### src/rtl/riscv_mem_arb_pkg.sv
// Shared encodings and helpers for the memory-port arbiter.
package riscv_mem_arb_pkg;

    localparam logic [1:0] ST_IDLE  = 2'd0;
    localparam logic [1:0] ST_ISSUE = 2'd1;
    localparam logic [1:0] ST_WAIT  = 2'd2;

    localparam logic OWN_IF = 1'b0;
    localparam logic OWN_LS = 1'b1;

    // A fetch is always a full-word read.
    localparam logic [3:0] FETCH_BE = 4'hF;

    // Request as latched on acceptance and replayed onto the bus.
    typedef struct packed {
        logic [31:0] addr;
        logic [31:0] wdata;
        logic        we;
        logic [3:0]  be;
        logic        owner;
    } bus_req_t;

    // Bits needed to hold values 0..max_val (never less than one bit).
    function automatic int cnt_w(input int max_val);
        return (max_val < 2) ? 1 : $clog2(max_val + 1);
    endfunction

endpackage

### src/rtl/riscv_mem_arb_sel.sv
// Winner selection between fetch and load/store, with an anti-starvation
// count that lets a waiting fetch through after STARVE_MAX back-to-back
// load/store grants.
module riscv_mem_arb_sel
    import riscv_mem_arb_pkg::*;
#(
    parameter int STARVE_MAX = 4
) (
    input  logic clk,
    input  logic rst,
    input  logic if_rdy,
    input  logic ls_rdy,
    input  logic grant_en,
    output logic if_win,
    output logic ls_win
);

    localparam int SW = cnt_w(STARVE_MAX);
    localparam logic [SW-1:0] STARVE_LIM = SW'(STARVE_MAX);

    logic [SW-1:0] starve_cnt_q, starve_cnt_d;
    logic          if_forced;

    // Load/store wins ties unless fetch has waited through STARVE_MAX grants.
    always_comb begin
        if_forced = (STARVE_MAX != 0) && (starve_cnt_q == STARVE_LIM);
        if_win    = if_rdy && (!ls_rdy || if_forced);
        ls_win    = ls_rdy && !if_win;
    end

    // Count load/store grants taken while fetch waited; saturate at the limit.
    always_comb begin
        starve_cnt_d = starve_cnt_q;
        if (grant_en) begin
            if (if_win) begin
                starve_cnt_d = '0;
            end else if (ls_win) begin
                if (!if_rdy) begin
                    starve_cnt_d = '0;
                end else if (starve_cnt_q != STARVE_LIM) begin
                    starve_cnt_d = starve_cnt_q + 1'b1;
                end
            end
        end
    end

    // Starvation counter register.
    always_ff @(posedge clk) begin
        if (rst) begin
            starve_cnt_q <= '0;
        end else begin
            starve_cnt_q <= starve_cnt_d;
        end
    end

endmodule

### src/rtl/riscv_mem_arb.sv
// Shared memory port arbiter: grants fetch or load/store, runs one bus
// transaction at a time and returns a registered response pulse to its owner.
//
//   state    | meaning
//   ---------+-----------------------------------------------------------
//   ST_IDLE  | no transaction; winner is acked and its request latched
//   ST_ISSUE | bus_rdy high with latched request, waiting for bus_ack
//   ST_WAIT  | request accepted by the bus, waiting for bus_resp_rdy
//
// ISSUE and WAIT share one timeout counter; expiry returns to IDLE with an
// error response unless a completion lands in the same cycle.
module riscv_mem_arb
    import riscv_mem_arb_pkg::*;
#(
    parameter int STARVE_MAX = 4,
    parameter int TIMEOUT    = 64
) (
    input  logic        clk,
    input  logic        rst,
    input  logic        if_rdy,
    output logic        if_ack,
    input  logic [31:0] if_addr,
    output logic        if_resp_rdy,
    output logic [31:0] if_resp_data,
    output logic        if_resp_err,
    input  logic        ls_rdy,
    output logic        ls_ack,
    input  logic [31:0] ls_addr,
    input  logic [31:0] ls_wdata,
    input  logic        ls_we,
    input  logic [3:0]  ls_be,
    output logic        ls_resp_rdy,
    output logic [31:0] ls_resp_data,
    output logic        ls_resp_err,
    output logic        bus_rdy,
    input  logic        bus_ack,
    output logic [31:0] bus_addr,
    output logic [31:0] bus_wdata,
    output logic        bus_we,
    output logic [3:0]  bus_be,
    input  logic        bus_resp_rdy,
    input  logic [31:0] bus_resp_data
);

    localparam int TW = cnt_w(TIMEOUT - 1);
    localparam logic [TW-1:0] TCNT_LAST = TW'(TIMEOUT - 1);

    logic [1:0]    state_q, state_d;
    bus_req_t      req_q, req_d;
    logic [TW-1:0] tcnt_q, tcnt_d;
    logic          if_resp_rdy_q, if_resp_rdy_d;
    logic          ls_resp_rdy_q, ls_resp_rdy_d;
    logic [31:0]   resp_data_q, resp_data_d;
    logic          resp_err_q, resp_err_d;
    logic          grant_en, if_win, ls_win;
    logic          complete, expire;

    assign grant_en = (state_q == ST_IDLE);
    assign if_ack   = grant_en & if_win;
    assign ls_ack   = grant_en & ls_win;

    riscv_mem_arb_sel #(
        .STARVE_MAX (STARVE_MAX)
    ) u_sel (
        .clk      (clk),
        .rst      (rst),
        .if_rdy   (if_rdy),
        .ls_rdy   (ls_rdy),
        .grant_en (grant_en),
        .if_win   (if_win),
        .ls_win   (ls_win)
    );

    assign bus_rdy   = (state_q == ST_ISSUE);
    assign bus_addr  = req_q.addr;
    assign bus_wdata = req_q.wdata;
    assign bus_we    = req_q.we;
    assign bus_be    = req_q.be;

    // Response data/err are only visible to the owner during its pulse.
    assign if_resp_rdy  = if_resp_rdy_q;
    assign if_resp_data = if_resp_rdy_q ? resp_data_q : '0;
    assign if_resp_err  = if_resp_rdy_q & resp_err_q;
    assign ls_resp_rdy  = ls_resp_rdy_q;
    assign ls_resp_data = ls_resp_rdy_q ? resp_data_q : '0;
    assign ls_resp_err  = ls_resp_rdy_q & resp_err_q;

    // Sequencer: latch on grant, drive the bus, finish on response or timeout.
    always_comb begin
        state_d       = state_q;
        req_d         = req_q;
        tcnt_d        = tcnt_q;
        if_resp_rdy_d = 1'b0;
        ls_resp_rdy_d = 1'b0;
        resp_data_d   = '0;
        resp_err_d    = 1'b0;
        complete      = 1'b0;
        expire        = 1'b0;

        case (state_q)
            ST_IDLE: begin
                if (if_win) begin
                    req_d   = '{addr: if_addr, wdata: 32'h0, we: 1'b0,
                                be: FETCH_BE, owner: OWN_IF};
                    state_d = ST_ISSUE;
                    tcnt_d  = '0;
                end else if (ls_win) begin
                    req_d   = '{addr: ls_addr, wdata: ls_wdata, we: ls_we,
                                be: ls_be, owner: OWN_LS};
                    state_d = ST_ISSUE;
                    tcnt_d  = '0;
                end
            end
            ST_ISSUE: begin
                complete = bus_ack && bus_resp_rdy;
                if (bus_ack && !bus_resp_rdy) begin
                    state_d = ST_WAIT;
                end
            end
            ST_WAIT: begin
                complete = bus_resp_rdy;
            end
            default: begin
                state_d = ST_IDLE;
            end
        endcase

        if (state_q == ST_ISSUE || state_q == ST_WAIT) begin
            tcnt_d = tcnt_q + 1'b1;
            expire = !complete && (tcnt_q == TCNT_LAST);
            if (complete || expire) begin
                state_d       = ST_IDLE;
                if_resp_rdy_d = (req_q.owner == OWN_IF);
                ls_resp_rdy_d = (req_q.owner == OWN_LS);
                resp_err_d    = expire;
                resp_data_d   = (complete && !req_q.we) ? bus_resp_data : 32'h0;
            end
        end
    end

    // State, latched request, timer and response registers.
    always_ff @(posedge clk) begin
        if (rst) begin
            state_q       <= ST_IDLE;
            req_q         <= '0;
            tcnt_q        <= '0;
            if_resp_rdy_q <= 1'b0;
            ls_resp_rdy_q <= 1'b0;
            resp_data_q   <= '0;
            resp_err_q    <= 1'b0;
        end else begin
            state_q       <= state_d;
            req_q         <= req_d;
            tcnt_q        <= tcnt_d;
            if_resp_rdy_q <= if_resp_rdy_d;
            ls_resp_rdy_q <= ls_resp_rdy_d;
            resp_data_q   <= resp_data_d;
            resp_err_q    <= resp_err_d;
        end
    end

endmodule

### config.mk
export PLATFORM = ihp-sg13g2
export DESIGN_NAME = riscv_mem_arb
export DESIGN_NICKNAME = d
export VERILOG_FILES = /design/src/rtl/riscv_mem_arb_pkg.sv /design/src/rtl/riscv_mem_arb_sel.sv /design/src/rtl/riscv_mem_arb.sv
export SDC_FILE = /design/constraint.sdc
export NUM_CORES = 1
export LEC_CHECK = 0
export ABC_AREA = 1
export BUFFER_PORTS_ARGS = -buffer_cell sg13g2_buf_2
export CAP_MARGIN = 20
export CORE_UTILIZATION = 51
export CTS_BUF_LIST = sg13g2_buf_8
export DETAILED_ROUTE_END_ITERATION = 12
export GPL_ROUTABILITY_DRIVEN = 0
export GPL_TIMING_DRIVEN = 0
export MAX_ROUTING_LAYER = Metal4
export PLACE_DENSITY = 0.85
export SETUP_SLACK_MARGIN = 0.3
export SYNTH_ARGS = -nofsm -noshare
export SYNTH_HDL_FRONTEND = slang
export SYNTH_SLANG_ARGS = --single-unit
### constraint.sdc
create_clock -name clk -period 1.4 [get_ports clk]
set_input_delay 0.42 -clock clk [delete_from_list [all_inputs] [get_ports clk]]
set_output_delay 0.42 -clock clk [all_outputs]
set_load 0.01 [all_outputs]
Word-level counts from Yosys, hierarchy flattened. Cells that the tools add are included.

Register bits: 116. Input bits: 139.

Bitwise logic cells: 8. Reduce and logical (&&, ||, !) cells: 23. Equality and inequality tests: 6. Add/sub/neg operators: 2. Mux-type cells: 19.

Operator list (number): two-way mux 70 bit (2); two-way mux 32 bit (2); two-way mux 6 bit (4); two-way mux 3 bit (4); two-way mux 2 bit (5); adder 6 x 1 -> 6 bit, second input constant (1); equality test 6 bit, second input constant (1); logical AND 1 bit (6); case mux 2 bit (3 select lines) (1); logical NOT 1 bit (5); bitwise AND 1 bit (4); NOT 1 bit (4); AND reduction 2 bit (2); nonzero test 2 bit (2); OR reduction 4 bit (1); adder 3 x 1 -> 3 bit, second input constant (1); equality test 3 bit, second input constant (1); logical OR 1 bit (3); != test 3 x 1 -> 1 bit, second input constant (1); != test 3 bit, second input constant (1); AND reduction 3 bit (1); nonzero test 3 bit (1); OR reduction 3 bit (1); equality test 2 x 1 -> 1 bit, second input constant (1); 3 further kinds (3).

Logic depth before layout (Yosys ltp). Gate-level depths: netlist of run 1.

Depth in word-level cells: 10. Depth in mapped cells: 10. Depth with buffers taken out: 8.

Hierarchy. From an unflattened synthesis of run 1, not the netlist that was laid out.

Cell total of the unflattened synthesis: 687. Area total of the unflattened synthesis: 10687.3 sq um.

By module, submodules not included: riscv_mem_arb (area an instance 10311.7 sq um, cells an instance 655, instances 1, seq. area each 5535.7 sq um); riscv_mem_arb_sel (area an instance 375.6 sq um, cells an instance 32, instances 1, seq. area each 147.0 sq um).

Worst setup path before layout of run 1. OpenSTA, ideal clock, no wires.

Path type: input to output. Start point: input ls_rdy. End point: output if_ack. Arrival time: 0.860 ns. Path buffers: 2. Slack: 0.120 ns. Stages on the path: 7. Cell sequence: nand2_1 -> buf_4 -> nand2_2 -> buf_4 -> inv_2 -> nand2_2 -> inv_1.

Longest elaborated chain between the ends: 4.

RTL lines: start: declaration (line riscv_mem_arb.sv:26) `input logic ls_rdy,`; logical NOT 1 bit (line riscv_mem_arb_sel.sv:27) `if_win = if_rdy && (!ls_rdy || if_forced);`; logical OR 1 bit (line riscv_mem_arb_sel.sv:27); logical AND 1 bit (line riscv_mem_arb_sel.sv:27); bitwise AND 1 bit (line riscv_mem_arb.sv:59) `assign if_ack = grant_en & if_win;`; end: declaration (line riscv_mem_arb.sv:21) `output logic if_ack,`.

Every way passes these cells.

Final worst setup path of run 1.
Start point: register u_sel.starve_cnt_q[0]. End point: output if_ack.

Longest elaborated chain between the ends: 4.

RTL lines: start: declaration (line riscv_mem_arb_sel.sv:21) `logic [SW-1:0] starve_cnt_q, starve_cnt_d;`; start signal: assignment (line riscv_mem_arb_sel.sv:52) `starve_cnt_q <= starve_cnt_d;`; equality test 3 bit (line riscv_mem_arb_sel.sv:26) `if_forced = (STARVE_MAX != 0) && (starve_cnt_q == STARVE_LIM);`; logical OR 1 bit (line riscv_mem_arb_sel.sv:27); logical AND 1 bit (line riscv_mem_arb_sel.sv:27); bitwise AND 1 bit (line riscv_mem_arb.sv:59).

Every way passes these cells.

==> results.md, run 1 <==
- Multi-input logic area: 0.00453 mm²
- Core area: 0.0212 mm²
- Gate power share: 0.161
- Fin worst setup slack: -293 ps
- Max Cap Viol: 0
- Fin util: 0.969
- GR peak layer: Metal2
- Metal3 Track Usage GR: 0.204
- Register area share after synthesis: 0.507
- Critical path, cell by cell: inv_2, nand3b_1, nand2_2, buf_8, nand2_2, buf_8, buf_16, inv_8, nand2_2, inv_2, buf_8
- Sw frac: 0.229
- Antenna Cells: 0
- Root Driver: buf_8
- CP top delay family: buffers and inverters
- Initial antenna violation count: 0
- Pins Over Slew Limit: 0
- Buf+Inv Stages, Crit Path: 7
- RSZ-0062 raised after global routing: true
- CP max-delay cell: dfrbpq_2
- Die area: 0.0336 mm²
- Status: finished with violations
- Required time of the worst setup path: 980 ps
- Post-DP HPWL: 23.1 mm
- Share of cells above drive strength 1: 0.553
- Synthesis-stage register bit count: 116
- Leakage: 373 nW
- Largest net degree at the start of global routing: 17
- Fmax: 0.591 GHz
- Clock sink count: 116
- Worst Hold Class: in2reg
- Die H: 183 µm
- Clock power share: 0.381
- Synth warn: 1
- Slew headroom: 0.892
- Layout area overhead: 83.7%
- Count of different cell masters after synthesis: 24
- Die extent in x: 183 µm
- GRT Overall Usage: 0.204
- Register area: 0.00576 mm²
- Power Internal: 8.22 mW
- Initial cell density of the core: 0.528
- Vias in the first global route: 7,068
- Endpoints failing setup: 31
- Clk slew on worst S/H paths: 30 ps
- Cells after Synth: 788
- Nets@finish: 1,499
- Fin crit share: 1.21
- Final Hold Fails: 0
- CP endpoint kind: output port
- Metal4 Use GR: 0.0172
- IO Pins: 279
- Tap cells: 0
- Worst-margin pin slew: 272 ps
- Clock Latency Late Sink: 310 ps
- First DRT Iteration DRCs: 1,123
- Synth Cell Area: 0.0112 mm²
- Clock tree buffer depth: 3
- Max VDD drop: 8.46 mV
- H-Tree Depth: 5
- Antenna Nets Post-Route: 0
- Worst stage delay on the critical path: 190 ps
- Fill count: 242
- Sw Pwr: 2.44 mW
- Final WL: 52.7 mm
- Drt pass-1 iters: 5
- Clk_skew: 13.8 ps
- Setup Crit Path Kind: reg2out
- Flop pwr share: 0.458
- Post-DP Area: 0.0150 mm²
- CTS Buf Count: 49
- Design Area, Final: 0.0206 mm²
- Grt ovf: 0
- Drt wl/cell: 38.5 µm
- Failing checks: fanout limit, setup timing
- Crit-path max FO: 3
- WP data arrival: 1270 ps
- Critical path startpoint category: flop
- First-pass GRT wire length: 54.8 mm
- Cell Rows: 38
- Final min period: 1690 ps
- Via count: 8,673
- Average cell area after synthesis: 14.2 µm²
- GR Util Metal2: 0.389
- DRC viols: 0
- Pwr/cell area: 518 mW/mm²
- Worst slack on hold paths: 276 ps
- CTS tree: done
- Vias per cell: 6.33
- IO Port Bufs: 276
- Max-fanout violation count: 1
==> synth_stat cells <==
cell type / number / area [µm²]
nor2_1: 73 / 530
buf_2: 20 / 181
nand2_1: 176 / 1280
buf_4: 7 / 102
nor2_2: 1 / 10.9
buf_8: 9 / 212
nand3_1: 69 / 626
nor3_1: 4 / 36.3
inv_8: 1 / 18.1
a22oi_1: 3 / 32.5
a21oi_1: 48 / 435
nor3_2: 1 / 16.3
inv_2: 5 / 36.3
o21ai_1: 40 / 363
dfrbpq_1: 116 / 5680
buf_1: 83 / 602
tiehi: 1 / 7.26
nand2b_1: 4 / 36.3
nand2_2: 9 / 98.0
nor2b_2: 30 / 381
nor2b_1: 4 / 36.3
xnor2_1: 1 / 14.5
inv_1: 81 / 441
nand3b_1: 2 / 25.4
==> power by group through the flow <==
stage,Sequential (mW),Combinational [mW],Clock (mW)
finish,4.88,1.72,4.06
detailed placement,4.86,1.04,0
floorplan,4.84,0.603,0
global placement,4.85,0.978,0
CTS,4.83,1.21,3.79
global route,4.89,1.79,4.18
==> cell type report <==
cell class              count  share of cell area
repair buffers            406               0.282
clock inverters            12             0.00317
plain buffers             119              0.0854
clock buffers              49              0.0562
flip-flops and latches    116               0.280
multi-input cells         465               0.220
inverters                  87              0.0324
tie cells                 116              0.0409
==> cell usage in the layout (no fill, tap or decap), types with 32 or more instances in the layout <==
cell type	n
o21ai_1	40
nor2_2	32
a21oi_1	41
nor2_1	42
nand2_1	57
tiehi	116
buf_16	37
nor2b_2	34
nand2_2	128
dfrbpq_2	41
buf_2	229
buf_1	137
inv_2	70
dfrbpq_1	75
buf_8	164
nand3_1	69
==> metrics by stage <==
step / setup WS, ps / setup TNS (ps) / cells / total power, mW
CTS: -191 / -380 / 1310 / 9.84
global placement: -60.4 / -118 / 1179 / 5.83
global route: -341 / -5820 / 1370 / 10.9
floorplan: 157 / 0 / 903 / 5.44
detailed placement: -366 / -18050 / 1224 / 5.90
finish: -293 / -3280 / 1370 / 10.7
==> kinds of logic after synthesis <==
group	Yosys count	share of synthesized area
xor gates and xnor gates	1	0.00130
other	1	0.000648
buffers and inverters	206	0.142
AOI/OAI and AO/OA	91	0.0742
and+or+nand+nor	373	0.274
DFF	116	0.507
==> metal layers <==
metal   wire, µm  part of all wire
Metal4      7440              0.14
Metal5         0                 0
Metal3     20300              0.38
Metal2     25000              0.47
==> timing repair <==
action / 4_1_cts / 5_1_grt
gates cloned: 0 / 0
setup endpoints to repair: 173 / 221
resized for setup: 291 / 268
hold buffers: 0 / 0
hold endpoints to repair: 0 / 0
setup buffers: 25 / 60
pin swaps: 21 / 39
==> path summary, 6_finish.rpt <==
path	start	end	slack [ps]	cells past startpoint
hold / removal	bus_resp_data[4]	resp_data_q[4]	280	2
hold reg to reg	bus_wdata[8]	bus_wdata[8]	310	2
setup reg to reg	u_sel.starve_cnt_q[0]	bus_addr[17]	-250	18
setup / recovery	u_sel.starve_cnt_q[0]	if_ack	-290	11
==> flip-flops by register name (all words and copies together) (netlist names) <==
name and flops:
bus_addr 32, bus_be 4, bus_wdata 32, bus_we 1
if_resp_rdy 1, ls_resp_rdy 1, req_q 1, resp_data_q 32
resp_err_q 1, state_q 2, tcnt_q 6, u_sel.starve_cnt_q 3
No activity file was read; power rests on OpenSTA's default activity.
==> run 2: changes to the inputs <==
- PLACE_DENSITY: 0.85 -> 0.95
==> run 2 against run 1 <==
Effect of this change: area after synthesis unchanged; the flow now stops in global routing (5_1_grt); synthesized cell count unchanged.
==> results.md, run 2 <==
- Top_reg_cell synth: dfrbpq_1 (unchanged)
- Post-DP HPWL: 23.7 mm (was 23.1 mm)
- Largest family of logic cells by synthesized area: simple AND/OR/NAND/NOR gates (unchanged)
- Worst setup endpoint GRT: if_ack
- Die extent in x: 183 µm (unchanged)
- Worst slack at placement: -367 ps (was -366 ps)
- Synth warn: 1 (unchanged)
- Count of different cell masters after synthesis: 24 (unchanged)
- Yosys top cell area share: 0.507 (unchanged)
- Synthesis-stage register bit count: 116 (unchanged)
- Area share of and/or/nand/nor cells after synthesis: 0.274 (unchanged)
- Cell Rows: 38 (unchanged)
- Hold_buf cts: 0 (unchanged)
- Leading cell type by number of instances after synthesis: nand2_1 (unchanged)
- Cells after Synth: 788 (unchanged)
- Most instantiated cells after synthesis: 176 x nand2_1, 116 x dfrbpq_1, 83 x buf_1, 81 x inv_1, 73 x nor2_1 (unchanged)
- Initial cell density of the core: 0.528 (unchanged)
- H-Tree Depth: 5 (unchanged)
- Synth Cell Area: 0.0112 mm² (unchanged)
- IO Port Bufs: 276 (unchanged)
- Placed Cells: 1,224 (unchanged)
- Exit stage: global routing (5_1_grt)
- Synth area leaders: dfrbpq_1 51%, nand2_1 11%, nand3_1 5.6% (unchanged)
- Die H: 183 µm (unchanged)
- Clock sink count: 116 (unchanged)
- Register area share after synthesis: 0.507 (unchanged)
- Initial antenna violation count: 0
- Largest net degree at the start of global routing: 17
- Post-synth top area cell: dfrbpq_1 (unchanged)
- Post-synthesis compound-gate area fraction: 0.0742 (unchanged)
- CTS Buf Count: 49 (unchanged)
- Root Driver: buf_8 (unchanged)
- Mux share of post-synthesis cell area: 0 (unchanged)
- Log Error: [ERROR DPL-0033] detailed placement checks failed during check placement.
- Average cell area after synthesis: 14.2 µm² (unchanged)
- Post-synthesis xor/xnor area fraction: 0.00130 (unchanged)
- Worst endpoint type: top-level output
- Status: aborted with a tool error (was finished with violations)
- Clock tree buffer depth: 3 (unchanged)
- IO Pins: 279 (unchanged)
-- run 2: cell counts after synthesis --
Identical to the previous run, type by type.
-- run 2: cells by family after synthesis --
group           after synthesis
buf+inv                     206
xor+xnor                      1
simple gates                373
other cells                   1
flops                       116
compound gates               91
-- run 2: what timing repair did --
action | in CTS
pin swaps | 13
setup endpoints to repair | 172
setup buffers | 27
resized for setup | 247
gates cloned | 0
-- run 2: metrics by stage --
step / area (µm²) / util
CTS: 18100 / 0.850
detailed placement: 15000 / 0.704
global placement: 14600 / 0.689
floorplan: 12100 / -
==> run 3: changes to the inputs <==
- CORE_UTILIZATION: 51 -> 40
- CTS_BUF_LIST: sg13g2_buf_8 -> default
- MAX_ROUTING_LAYER: Metal4 -> default
- PLACE_DENSITY: 0.95 -> default
- PLACE_DENSITY_LB_ADDON: default -> 0.15
- SETUP_SLACK_MARGIN: 0.3 -> default
==> run 3 against run 2 <==
Effect of this change: the flow now finishes, with violations (fanout limit, setup timing).
==> results.md, run 3 (synthesis results as in run 1) <==
- Setup Crit Path Kind: reg2out
- DRC viols: 0
- First DRT Iteration DRCs: 281
- Failing checks: fanout limit, setup timing
- Antenna Nets Post-Route: 0
- Clock Latency Late Sink: 360 ps
- Die extent in x: 202 µm (was 183 µm)
- Slew headroom: 0.898
- CTS Buf Count: 49 (unchanged)
- H-Tree Depth: 5 (unchanged)
- Hold_buf cts: 0 (unchanged)
- Tap cells: 0
- Clk slew on worst S/H paths: 20 ps
- Endpoints failing setup: 22
- Cell Rows: 43 (was 38)
- CTS tree: done
- Leading cell type in the layout, fill and taps excluded: buf_2
- Max-fanout violation count: 1
- Layout area overhead: 59.0%
- Core area: 0.0272 mm²
- Critical path startpoint category: flop
- Antenna Cells: 0
- Power Internal: 8.69 mW
- CP endpoint kind: output port
- Initial cell density of the core: 0.413 (was 0.528)
- Pins Over Slew Limit: 0
- Die H: 202 µm (was 183 µm)
- Pwr Total: 10.7 mW
- Max Cap Viol: 0
- Worst Hold Class: in2reg
- Post-DP HPWL: 22.8 mm (was 23.7 mm)
- Clock sink count: 116 (unchanged)
- Gate power share: 0.102
- IO Port Bufs: 276 (unchanged)
- GRT Overall Usage: 0.0938
- Post-DP Area: 0.0149 mm² (was 0.0150 mm²)
- Largest net degree at the start of global routing: 17
- Drt pass-1 iters: 4
- RSZ-0062 raised after global routing: true
- Hold Path Stages: 2
- Required time of the worst setup path: 980 ps
- Drt wl/cell: 23.8 µm
- Initial antenna violation count: 0
- Fin crit share: 1.13
- Via count: 6,247
- WP data arrival: 1170 ps
- Sw frac: 0.184
- Fin worst setup slack: -187 ps
- Grt ovf: 0
- Final WL: 31.2 mm
- Clk_skew: 4.03 ps
- Die area: 0.0409 mm²
- Root Driver: buf_8 (unchanged)
- Final Hold Fails: 0
- Pwr/cell area: 598 mW/mm²
- Status: finished with violations (was aborted with a tool error)
- Vias per cell: 4.77
- Max VDD drop: 9.82 mV
- Nets@finish: 1,438
- Fill count: 1,361
- Final min period: 1590 ps
- Crit-path max FO: 7
- IO Pins: 279 (unchanged)
- Design Area, Final: 0.0178 mm²
- Most frequent cells in the layout: 270 x buf_2, 134 x nand2_1, 129 x buf_1
- Vias in the first global route: 6,349
- Worst-margin pin slew: 255 ps
- Worst slack on hold paths: 211 ps
- Sw Pwr: 1.96 mW
- Clock tree buffer depth: 3 (unchanged)
- Clock power share: 0.445
- Fmax: 0.630 GHz
- Leakage: 743 nW
- First-pass GRT wire length: 43.8 mm
- Share of cells above drive strength 1: 0.396
- Flop pwr share: 0.453
- Reg2reg path depth: 11
-- run 3: power groups by stage --
stage | combinational [mW] | sequential, mW | clock (mW)
floorplan | 0.583 | 4.84 | 0
global placement | 0.978 | 4.85 | 0
detailed placement | 1.03 | 4.86 | 0
CTS | 1.08 | 4.83 | 4.79
global route | 1.20 | 4.84 | 4.99
finish | 1.08 | 4.83 | 4.75
-- run 3: worst max-delay path, cell delays in order, from the launching register on --
cell and delay (ps):
dfrbpq_2 180, inv_2 30, nand3b_1 90, nand2_2 60, nand2_2 100, buf_8 100
buf_16 70, nand2_2 50, inv_2 40, buf_8 70
-- run 3: area by class of cell --
cell class / count / area [µm²] / share of cell area
sequential: 116 / 5690 / 0.320
multi-input combinational: 465 / 4070 / 0.229
timing repair buffer: 349 / 3860 / 0.217
clock buffer: 49 / 1500 / 0.0844
buffer: 115 / 1200 / 0.0671
tie: 116 / 842 / 0.0473
inverter: 87 / 579 / 0.0325
clock inverter: 12 / 65.3 / 0.00367
-- run 3: path summary, 6_finish.rpt --
path	slack (ps)	to	start
worst max-delay path	-190	ls_ack	u_sel.starve_cnt_q[0]
worst min-delay path	210	resp_data_q[0]	bus_resp_data[0]
worst max register to register	100	bus_addr[28]	state_q[1]
worst min register to register	270	if_resp_rdy	req_q[0]
-- run 3: repair_timing --
item                       4_1_cts  5_1_grt
pin swaps                        0        2
setup endpoints to repair      122       71
resized for setup               62      124
hold endpoints to repair         0        0
setup buffers                   14       15
-- run 3: metal layers --
metal / vias to the layer above / global-route usage / wire [µm] / share of wire
Metal3: 82 / 0.150 / 13400 / 0.43
Metal5: - / 0 / 0 / 0
Metal2: 2776 / 0.235 / 17200 / 0.55
Metal1: 3389 / - / - / -
Metal4: 0 / 0 / 576 / 0.018
-- run 3: stage by stage --
stage	instances	util	setup WS [ps]	setup TNS [ps]
final	1309	0.656	-187	-463
after global routing	1309	0.656	-267	-3640
after CTS	1297	0.623	-269	-590
after detailed placement	1224	0.548	-594	-23240
after global placement	1179	0.536	-132	-230
after floorplan	903	-	120	0
==> run 4: changes to the inputs <==
- SETUP_SLACK_MARGIN: default -> 0.4
==> run 4 against run 3 <==
Effect of this change: the flow still finishes with violations (fanout limit, setup timing); first-iteration DRC count grew 21%; die area is the same; combinational power grew 21%; register-to-register slack lost 410 ps; core utilization grew 7.2 points; critical endpoint is now bus_be[0]; largest cell class is now buffers; largest power group unchanged.
==> results.md, run 4 (synthesis results as in run 1) <==
- Reg2reg start: u_sel.starve_cnt_q[0] (was state_q[1])
- CTS Buf Count: 49 (unchanged)
- Setup Crit Path Kind: reg2reg (was reg2out)
- Worst slack on hold paths: 209 ps (was 211 ps)
- Failing checks: fanout limit, setup timing (unchanged)
- Fin crit share: 1.22 (was 1.13)
- Status: finished with violations (unchanged)
- Most frequent cells in the layout: 256 x buf_2, 124 x buf_1, 117 x buf_8 (was 270 x buf_2, 134 x nand2_1, 129 x buf_1)
- Pins Over Slew Limit: 0 (unchanged)
- Worst Hold Class: in2reg (unchanged)
- Largest net degree at the start of global routing: 17 (unchanged)
- Drt wl/cell: 27.8 µm (was 23.8 µm)
- Max VDD drop: 29.5 mV (was 9.82 mV)
- Crit-path max FO: 2 (was 7)
- Final min period: 1710 ps (was 1590 ps)
- Die H: 202 µm (unchanged)
- Max Cap Viol: 0 (unchanged)
- Clk slew on worst S/H paths: 20 ps (about the same)
- Setup tns final: -1360 ps (was -463 ps)
- Placed Cells: 1,224 (unchanged)
- RSZ-0062 raised after global routing: true (unchanged)
- Fmax: 0.584 GHz (was 0.630 GHz)
- Initial cell density of the core: 0.413 (unchanged)
- Root Driver: buf_8 (unchanged)
- Endpoints failing setup: 26 (was 22)
- Cell Rows: 43 (unchanged)
- Worst-margin pin slew: 200 ps (was 255 ps)
- Antenna Nets Post-Route: 0 (unchanged)
- Clk_skew: 6.88 ps (was 4.03 ps)
- CP endpoint kind: flop (was output port)
- Core area: 0.0272 mm² (unchanged)
- Critical path startpoint category: flop (unchanged)
- Vias in the first global route: 6,585 (was 6,349)
- Slew headroom: 0.920 (was 0.898)
- Post-DP HPWL: 24.4 mm (was 22.8 mm)
- IO Port Bufs: 276 (unchanged)
- Clock sink count: 116 (unchanged)
- Drt pass-1 iters: 5 (was 4)
- GRT Overall Usage: 0.104 (was 0.0938)
- Die area: 0.0409 mm² (unchanged)
- H-Tree Depth: 5 (unchanged)
- HP Start: bus_resp_data[31] (was bus_resp_data[0])
- Layout area overhead: 76.6% (was 59.0%)
- Hold_buf cts: 0 (unchanged)
- Worst slack at placement: -598 ps (was -594 ps)
- Max-fanout violation count: 1 (unchanged)
- First-pass GRT wire length: 47.5 mm (was 43.8 mm)
- Leading cell type in the layout, fill and taps excluded: buf_2 (unchanged)
- Final Hold Fails: 0 (unchanged)
- Design Area, Final: 0.0198 mm² (was 0.0178 mm²)
- Clock Latency Late Sink: 370 ps (was 360 ps)
- Die extent in x: 202 µm (unchanged)
- First DRT Iteration DRCs: 340 (was 281)
- Fill count: 1,173 (was 1,361)
- Vias per cell: 4.97 (was 4.77)
- IO Pins: 279 (unchanged)
- CTS tree: done (unchanged)
- Finished Layout Cells: 1,344 (was 1,309)
- Grt ovf: 0 (unchanged)
- Leakage: 690 nW (was 743 nW)
- Pwr/cell area: 553 mW/mm² (was 598 mW/mm²)
- DRC viols: 0 (unchanged)
- CP startpoint: u_sel.starve_cnt_q[0] (unchanged)
- Clock tree buffer depth: 3 (unchanged)
- Via count: 6,678 (was 6,247)
- Nets@finish: 1,473 (was 1,438)
- Post-DP Area: 0.0151 mm² (was 0.0149 mm²)
- Fin worst setup slack: -313 ps (was -187 ps)
- Final WL: 37.4 mm (was 31.2 mm)
- Antenna Cells: 0 (unchanged)
- Initial antenna violation count: 0 (unchanged)
- Required time of the worst setup path: 1640 ps (was 980 ps)
- Share of cells above drive strength 1: 0.493 (was 0.396)
- Tap cells: 0 (unchanged)
- WP data arrival: 1950 ps (was 1170 ps)
## run 4: cell types whose count changed in the layout (fill, tap and decap cells not counted), moves of 20 or more
cell | before | now
nand2_1 | 134 | 86
nand2_2 | 51 | 99
buf_8 | 83 | 117
inv_1 | 53 | 25
inv_2 | 44 | 68
buf_16 | 25 | 47
nor2_1 | 73 | 53
nor2_2 | 1 | 21
## run 4: layout make-up
cell class	instances	area (µm²)	area share
repair buffers	380	5070	0.256
clock buffers	49	1500	0.0760
flip-flops and latches	116	5700	0.288
tie cells	116	842	0.0426
plain buffers	119	1600	0.0810
inverters	87	651	0.0329
multi-input cells	465	4350	0.220
clock inverters	12	65.3	0.00330
## run 4: per-layer routing
| layer | routed length, µm | vias to the layer above | GRT usage | share of wire |
|---|---|---|---|---|
| Metal5 | 14 | - | 0 | 0.00037 |
| Metal3 | 15100 | 199 | 0.164 | 0.40 |
| Metal2 | 20600 | 3010 | 0.259 | 0.55 |
| Metal1 | - | 3467 | - | - |
| Metal4 | 1770 | 2 | 0.00356 | 0.047 |
## run 4: stage by stage
stage,power (mW),util
5_1_grt,11.3,0.728
3_3_place_gp,5.87,0.543
3_5_place_dp,5.93,0.555
6_report,10.9,0.728
2_1_floorplan,5.45,-
4_1_cts,10.8,0.669
## run 4: worst max-delay path, stage by stage (launching register included)
cell and delay, ps:
dfrbpq_2 180, inv_2 30, nand3b_1 100, nand2_2 60
buf_8 80, nand2_2 60, buf_8 90, buf_16 70
inv_8 20, nand2_2 40, buf_1 70, buf_1 60
buf_1 60, buf_1 70, buf_1 80, buf_1 70
buf_1 70, buf_2 70, buf_1 60, buf_1 60
buf_1 60, buf_2 80, a21oi_2 60
## run 4: where the power goes
group	internal [mW]	switching, mW	total, mW
Sequential	4.76	0.0746	4.83
Clock	3.41	1.39	4.80
Combinational	0.673	0.637	1.31
## run 4: path summary, 6_finish.rpt
check / to / slack (ps) / depth (start not counted)
worst max-delay path: bus_be[0] / -310 / 22
worst min-delay path: resp_data_q[31] / 210 / 2
worst max register to register: bus_be[0] / -310 / 22
worst min register to register: if_resp_rdy / 260 / 1
## run 4: what timing repair did
action	4_1_cts	5_1_grt
setup buffers	39	20
endpoints found under the setup margin	250	255
gates resized for setup	177	217
pin swaps	11	18
